File: src/rtl/uart_pkg.sv
// ---------------------------------------------------------------------------
// uart_pkg
//   Shared definitions for the FPGA<->ESP8266 UART link stages.
//   Provides the default frame geometry, the receiver/transmitter state
//   encoding and a helper that sizes counters from their terminal count.
// ---------------------------------------------------------------------------
package uart_pkg;

  // Default frame geometry: 8 data bits, 16 oversample ticks per bit.
  localparam int UART_DATA_WIDTH = 8;
  localparam int UART_OVERSAMPLE = 16;

  // State encoding, shared with the transmitter so traces read the same.
  localparam logic [1:0] UART_IDLE  = 2'd0;
  localparam logic [1:0] UART_START = 2'd1;
  localparam logic [1:0] UART_DATA  = 2'd2;
  localparam logic [1:0] UART_STOP  = 2'd3;

  typedef enum logic [1:0] {
    ST_IDLE  = UART_IDLE,
    ST_START = UART_START,
    ST_DATA  = UART_DATA,
    ST_STOP  = UART_STOP
  } uart_state_e;

  // Width of a counter that must hold the values 0..n-1 (never below 1 bit).
  function automatic int cnt_width(input int n);
    if (n <= 2) begin
      return 1;
    end
    return $clog2(n);
  endfunction

endpackage

File: src/rtl/uart_rx_sync.sv
// ---------------------------------------------------------------------------
// uart_rx_sync
//   Brings the asynchronous serial line into the clk domain and detects the
//   falling edge that marks a possible start bit.
//   Ports:
//     clk    in   system clock
//     rst_n  in   asynchronous active-low reset; all flops reset to 1 so a
//                 released reset never looks like a start edge
//     rx_in  in   raw serial line, idle high
//     rx_s   out  synchronised line (two flops after rx_in)
//     fall_s out  one-cycle pulse when rx_s goes 1 -> 0
// ---------------------------------------------------------------------------
module uart_rx_sync
  import uart_pkg::*;
(
  input  logic clk,
  input  logic rst_n,
  input  logic rx_in,
  output logic rx_s,
  output logic fall_s
);

  // Stages 0 and 1 form the synchroniser; stage 2 is the previous value of
  // the synchronised line, used only for edge detection.
  localparam int STAGES = 3;

  logic [STAGES-1:0] chain_reg;

  generate
    for (genvar gi = 0; gi < STAGES; gi++) begin : g_chain
      if (gi == 0) begin : g_first
        always_ff @(posedge clk or negedge rst_n) begin
          if (!rst_n) begin
            chain_reg[gi] <= 1'b1;
          end else begin
            chain_reg[gi] <= rx_in;
          end
        end
      end else begin : g_rest
        always_ff @(posedge clk or negedge rst_n) begin
          if (!rst_n) begin
            chain_reg[gi] <= 1'b1;
          end else begin
            chain_reg[gi] <= chain_reg[gi-1];
          end
        end
      end
    end
  endgenerate

  assign rx_s   = chain_reg[1];
  assign fall_s = chain_reg[2] & ~chain_reg[1];

endmodule

File: src/rtl/uart_receiver.sv
// ---------------------------------------------------------------------------
// uart_receiver
//   Receive side of the FPGA<->ESP8266 UART link. Oversamples the serial line
//   with the baud generator's tick enable, deserialises 8N1-style frames
//   (LSB first) and hands each word over with a valid/ack handshake.
//   Parameters:
//     DATA_WIDTH  data bits per frame (5..9)
//     OVERSAMPLE  ticks per bit period (even, >= 8)
//   Ports:
//     CLK          in   system clock
//     RST          in   asynchronous active-low reset
//     BCLK         in   oversample tick, one CLK wide, OVERSAMPLE x baud
//     RX_IN        in   serial line, idle high, asynchronous to CLK
//     rx_ack       in   consumer took rx_data; clears rx_valid
//     rx_data      out  last accepted word, stable while rx_valid=1
//     rx_valid     out  word available, held until rx_ack
//     rx_busy      out  frame in progress
//     frame_error  out  one-cycle pulse: stop bit sampled low
//     rx_overrun   out  one-cycle pulse: word completed while rx_valid=1
// ---------------------------------------------------------------------------
module uart_receiver
  import uart_pkg::*;
#(
  parameter int DATA_WIDTH = UART_DATA_WIDTH,
  parameter int OVERSAMPLE = UART_OVERSAMPLE
) (
  input  logic                  CLK,
  input  logic                  RST,
  input  logic                  BCLK,
  input  logic                  RX_IN,
  input  logic                  rx_ack,
  output logic [DATA_WIDTH-1:0] rx_data,
  output logic                  rx_valid,
  output logic                  rx_busy,
  output logic                  frame_error,
  output logic                  rx_overrun
);

  localparam int TW = cnt_width(OVERSAMPLE);
  localparam int BW = cnt_width(DATA_WIDTH);

  // START samples half a bit after the edge; DATA and STOP then sample one
  // full bit period apart, which lands each sample mid-bit.
  localparam logic [TW-1:0] TICK_HALF = TW'(OVERSAMPLE / 2 - 1);
  localparam logic [TW-1:0] TICK_FULL = TW'(OVERSAMPLE - 1);
  localparam logic [BW-1:0] BIT_LAST  = BW'(DATA_WIDTH - 1);

  // ---------------------------------------------------------------------
  // Input synchroniser and start-edge detect
  // ---------------------------------------------------------------------
  logic rx_s;
  logic fall_s;

  uart_rx_sync u_sync (
    .clk    (CLK),
    .rst_n  (RST),
    .rx_in  (RX_IN),
    .rx_s   (rx_s),
    .fall_s (fall_s)
  );

  // ---------------------------------------------------------------------
  // Frame FSM, counters and shift register
  // ---------------------------------------------------------------------
  uart_state_e           state_reg,    state_next;
  logic [TW-1:0]         tick_cnt_reg, tick_cnt_next;
  logic [BW-1:0]         bit_cnt_reg,  bit_cnt_next;
  logic [DATA_WIDTH-1:0] shift_reg,    shift_next;
  logic                  stop_ok;
  logic                  stop_bad;

  always_ff @(posedge CLK or negedge RST) begin
    if (!RST) begin
      state_reg    <= ST_IDLE;
      tick_cnt_reg <= '0;
      bit_cnt_reg  <= '0;
      shift_reg    <= '0;
    end else begin
      state_reg    <= state_next;
      tick_cnt_reg <= tick_cnt_next;
      bit_cnt_reg  <= bit_cnt_next;
      shift_reg    <= shift_next;
    end
  end

  always_comb begin
    state_next    = state_reg;
    tick_cnt_next = tick_cnt_reg;
    bit_cnt_next  = bit_cnt_reg;
    shift_next    = shift_reg;
    stop_ok       = 1'b0;
    stop_bad      = 1'b0;

    case (state_reg)
      ST_IDLE: begin
        // The edge detector only fires on a 1->0 transition, so a line
        // held low after a break cannot restart a frame until it has gone
        // high again.
        if (fall_s) begin
          state_next    = ST_START;
          tick_cnt_next = '0;
        end
      end

      ST_START: begin
        if (BCLK) begin
          if (tick_cnt_reg == TICK_HALF) begin
            if (rx_s) begin
              // Line back high mid start bit: treat as a glitch, silently.
              state_next = ST_IDLE;
            end else begin
              state_next    = ST_DATA;
              tick_cnt_next = '0;
              bit_cnt_next  = '0;
            end
          end else begin
            tick_cnt_next = tick_cnt_reg + 1'b1;
          end
        end
      end

      ST_DATA: begin
        if (BCLK) begin
          if (tick_cnt_reg == TICK_FULL) begin
            // LSB arrives first: shift in at the top so that after
            // DATA_WIDTH samples the first bit sits at bit 0.
            shift_next    = {rx_s, shift_reg[DATA_WIDTH-1:1]};
            tick_cnt_next = '0;
            if (bit_cnt_reg == BIT_LAST) begin
              state_next = ST_STOP;
            end else begin
              bit_cnt_next = bit_cnt_reg + 1'b1;
            end
          end else begin
            tick_cnt_next = tick_cnt_reg + 1'b1;
          end
        end
      end

      ST_STOP: begin
        if (BCLK) begin
          if (tick_cnt_reg == TICK_FULL) begin
            // Leave at mid stop bit so a back-to-back start edge that
            // follows a short stop bit is not missed.
            state_next    = ST_IDLE;
            tick_cnt_next = '0;
            if (rx_s) begin
              stop_ok = 1'b1;
            end else begin
              stop_bad = 1'b1;
            end
          end else begin
            tick_cnt_next = tick_cnt_reg + 1'b1;
          end
        end
      end

      default: begin
        state_next    = ST_IDLE;
        tick_cnt_next = '0;
      end
    endcase
  end

  // ---------------------------------------------------------------------
  // Output handshake
  // ---------------------------------------------------------------------
  logic [DATA_WIDTH-1:0] rx_data_reg,     rx_data_next;
  logic                  rx_valid_reg,    rx_valid_next;
  logic                  frame_error_reg, frame_error_next;
  logic                  rx_overrun_reg,  rx_overrun_next;

  always_comb begin
    rx_data_next     = rx_data_reg;
    rx_valid_next    = rx_valid_reg;
    frame_error_next = stop_bad;
    rx_overrun_next  = 1'b0;

    if (stop_ok) begin
      // An ack arriving together with a new word frees the holding
      // register in the same cycle, so the new word takes its place.
      if (!rx_valid_reg || rx_ack) begin
        rx_data_next  = shift_reg;
        rx_valid_next = 1'b1;
      end else begin
        rx_overrun_next = 1'b1;
      end
    end else if (rx_ack) begin
      rx_valid_next = 1'b0;
    end
  end

  always_ff @(posedge CLK or negedge RST) begin
    if (!RST) begin
      rx_data_reg     <= '0;
      rx_valid_reg    <= 1'b0;
      frame_error_reg <= 1'b0;
      rx_overrun_reg  <= 1'b0;
    end else begin
      rx_data_reg     <= rx_data_next;
      rx_valid_reg    <= rx_valid_next;
      frame_error_reg <= frame_error_next;
      rx_overrun_reg  <= rx_overrun_next;
    end
  end

  assign rx_data     = rx_data_reg;
  assign rx_valid    = rx_valid_reg;
  assign frame_error = frame_error_reg;
  assign rx_overrun  = rx_overrun_reg;
  assign rx_busy     = (state_reg != ST_IDLE);

endmodule

File: config.mk
export PLATFORM = ihp-sg13g2
export DESIGN_NAME = uart_receiver
export DESIGN_NICKNAME = d
export VERILOG_FILES = /design/src/rtl/uart_pkg.sv /design/src/rtl/uart_rx_sync.sv /design/src/rtl/uart_receiver.sv
export SDC_FILE = /design/constraint.sdc
export NUM_CORES = 1
export LEC_CHECK = 0
export ABC_CLOCK_PERIOD_IN_PS = 1000
export BUFFER_PORTS_ARGS = -buffer_cell sg13g2_buf_4
export CELL_PAD_IN_SITES_DETAIL_PLACEMENT = 1
export CELL_PAD_IN_SITES_GLOBAL_PLACEMENT = 1
export CORE_AREA = 20 20 121 124
export DETAILED_ROUTE_END_ITERATION = 10
export DIE_AREA = 0 0 141 144
export PLACE_DENSITY_LB_ADDON = 0.1
export SETUP_SLACK_MARGIN = 0.15
export SYNTH_ARGS = -nofsm -noshare
export SYNTH_HDL_FRONTEND = slang
export SYNTH_SLANG_ARGS = --single-unit
File: constraint.sdc
create_clock -name CLK -period 1 [get_ports CLK]
set_input_delay 0.1 -clock CLK [delete_from_list [all_inputs] [get_ports CLK]]
set_output_delay 0.1 -clock CLK [all_outputs]
set_load 0.005 [all_outputs]
==> flow_summary.json <==
{
  "fin_area_mm2": 0.00332,
  "crit_fanout": 6,
  "fp-row-count": 26,
  "timing.rr.start": "tick_cnt_reg[3]",
  "rsz0062_at_grt": "true",
  "critPathRequiredTime_ns": 1.11,
  "synth_top_area_share_pct": 60.8,
  "final_max_slew_viol_count": 0,
  "viasPerCell": 5.68,
  "register_area_mm2": 0.00153,
  "wl_metal4_um": 33,
  "gp_congestion": 0.488,
  "fp.coreArea_mm2": 0.00991,
  "wl_metal3_um": 2240,
  "layout_commonest_cell": "buf_1",
  "share_seq_of_total_power_pct": 54.6,
  "synth_top_cell_by_area": "dfrbpq_1",
  "drt_iter0_drc": 32,
  "cts_tree": "built",
  "antenna_found_initial": 0,
  "drc_errors": 0,
  "clock_latency_ns": 0.22,
  "vias": 1096,
  "nFillCells": 709,
  "nets": 194,
  "worst_pin_slew_ns": 0.192,
  "power_mw": 3.78,
  "dpl_cell_area_mm2": 0.00291,
  "finalSetupViolations": 21,
  "endpoint_kind": "flip-flop",
  "io_pins": 17,
  "maxCapViolCount": 0,
  "crit_family": "simple AND/OR/NAND/NOR gates",
  "critPathKind": "flip-flop to flip-flop",
  "yosys_warnings": 1,
  "grt_pass1_vias": 1232,
  "reg2reg_slack_ns": -0.05,
  "yosysSeqAreaShare_pct": 60.8,
  "slowest_stage": "and4_2",
  "dpl.hpwl_um": 3440,
  "crit_chain": "and4_2 -> buf_2 -> nand2_1 -> or2_1 -> buf_4 -> mux2_1",
  "min_period_over_period_pct": 105,
  "numCtsBuffers": 9,
  "drive_gt1_share_pct": 30.1,
  "min_path_type": "primary input to asynchronous set/reset pin",
  "fp.dieH_um": 144,
  "violations": "negative setup slack",
  "die_area_mm2": 0.0203,
  "cts.htree.levels": 3,
  "start_util_pct": 25.2,
  "cp_num_cells": 6,
  "grt_max_degree": 9,
  "ant_nets": 0,
  "power_density_mw_per_mm2": 1140,
  "leakage_nw": 415,
  "ys_types": 22,
  "internal-power_mw": 2.88,
  "max_freq_ghz": 0.953,
  "avgSynthCellArea_um2": 20.8,
  "slew_headroom_pct": 92.4,
  "synthTopCellsByArea": "dfrbpq_1 (61%), mux2_1 (11%), o21ai_1 (4.4%), a21oi_1 (3.3%), nand2b_1 (2.9%)",
  "max_stage_delay_ns": 0.20,
  "path_buf_inv": 2,
  "io_buffers": 16,
  "fin_ws_ns": -0.0497,
  "groute.usage.overall_pct": 3.70,
  "multiInputGateArea_um2": 905,
  "synth-seq-cells": 31,
  "root_buffer": "buf_4",
  "switching_share_pct": 23.7,
  "wl_per_cell_um": 26.3,
  "netlist_area_mm2": 0.00250,
  "grt_overflow": 0,
  "final_period_minus_worst_setup_slack_ns": 1.05,
  "drv_fanout": 0,
  "cts_sinks": 31,
  "p_comb_share_pct": 26.7,
  "final_hold_viol_count": 0,
  "clockPowerShare_pct": 18.6,
  "tap_cells": 0,
  "r2r_cells": 6,
  "wl_metal2_um": 2800,
  "status": "finished with violations",
  "switchingPower_mw": 0.898,
  "mostFrequentLayoutCells": "buf_1 (32), dfrbpq_1 (26), buf_4 (25)",
  "finalClockSkew_ns": 0.00679,
  "worst_r2r_endpoint": "shift_reg[6]",
  "cp-start-kind": "flip-flop",
  "critPathArrivalTime_ns": 1.16,
  "syn_inst": 120,
  "drtPass1Iterations": 3,
  "grt_pass1_wl_um": 8040,
  "cp-startpoint": "tick_cnt_reg[3]",
  "ir_worst_vdd_mv": 6.37,
  "cts_buffer_depth": 2,
  "finalWirelength_um": 5070,
  "crit_end": "shift_reg[6]",
  "clkTransAtPathRegs_ns": 0.04,
  "syn_nets": 125,
  "area_growth_pct": 32.9,
  "antennaDiodeCount": 0,
  "die-width_um": 141
}
worst reg2reg max path: stages, from the launching register on:
cell      delay [ns]
dfrbpq_1        0.19
and4_2          0.20
buf_2           0.10
nand2_1         0.06
or2_1           0.14
buf_4           0.11
mux2_1          0.14
kinds of logic after synthesis:
logic type | share of synthesized area [%]
AO/OA/AOI/OAI | 8.57
AND/OR/NAND/NOR | 15.0
flip-flops | 60.8
multiplexers | 10.9
buffers and inverters | 4.72
power groups by stage:
stage	Combinational [mW]	Clock, mW	Sequential [mW]
floorplan	0.467	0	2.05
global placement	0.713	0	2.06
detailed placement	0.717	0	2.06
CTS	0.923	0.731	2.06
global route	1.11	0.776	2.08
finish	1.01	0.705	2.06
final cells by class:
type                            count  share of cell area [%]
Sequential cell                    31                    46.0
Multi-Input combinational cell     79                    27.3
Timing Repair Buffer               62                    20.5
Clock buffer                       14                    5.03
Inverter                            6                   0.984
Clock inverter                      1                   0.164
cells in the mapped netlist:
master and instances:
a22oi_1 1, buf_4 1, buf_8 3, inv_1 6, nand3_1 2, mux2_1 15
nor3_1 6, and2_1 3, nor2_1 4, nand2_1 9, and3_1 1, nand4_1 2
nor2b_2 1, or2_1 2, a21oi_1 9, dfrbpq_1 31, nor4_1 1, a21o_1 1
and4_2 1, nand2b_1 8, o21ai_1 12, nand2b_2 1
worst min-delay path by stage:
stage,cells past startpoint,endpoint,start,slack [ns]
2_1_floorplan,1,u_sync.chain_reg[0],RX_IN,0.15
3_3_place_gp,0,u_sync.rx_s,u_sync.chain_reg[0],0.19
3_5_place_dp,0,u_sync.rx_s,u_sync.chain_reg[0],0.19
4_1_cts,1,shift_reg[4],RST,0.07
5_1_grt,1,shift_reg[4],RST,0.06
6_report,1,shift_reg[4],RST,0.07
per-layer routing:
| metal | vias up | share of wire, % | global-route usage, % |
|---|---|---|---|
| Metal1 | 584 | - | - |
| Metal2 | 506 | 55 | 9.00 |
| Metal3 | 6 | 44 | 6.11 |
| Metal4 | 0 | 0.65 | 0 |
| Metal5 | - | 0 | 0 |
repair_timing:
item                                    CTS  global route
pin swaps                                14             9
hold buffers                              1             0
hold endpoints to repair                  1             0
endpoints found under the setup margin   28            29
gates resized for setup                  18             7
setup buffers                            11             3
per-stage QoR:
step,util (%),std cells,setup TNS [ns],worst slack [ns],hold WS [ns]
6_report,33.5,193,-0.713,-0.0497,0.0735
5_1_grt,33.5,193,-2.37,-0.127,0.0581
4_1_cts,33.0,190,-0.523,-0.0435,0.0696
3_5_place_dp,29.3,163,-0.734,-0.0603,0.189
3_3_place_gp,29.3,163,-0.453,-0.0371,0.187
2_1_floorplan,-,120,-0.336,-0.0420,0.151
No activity file was read; power rests on OpenSTA's default activity.
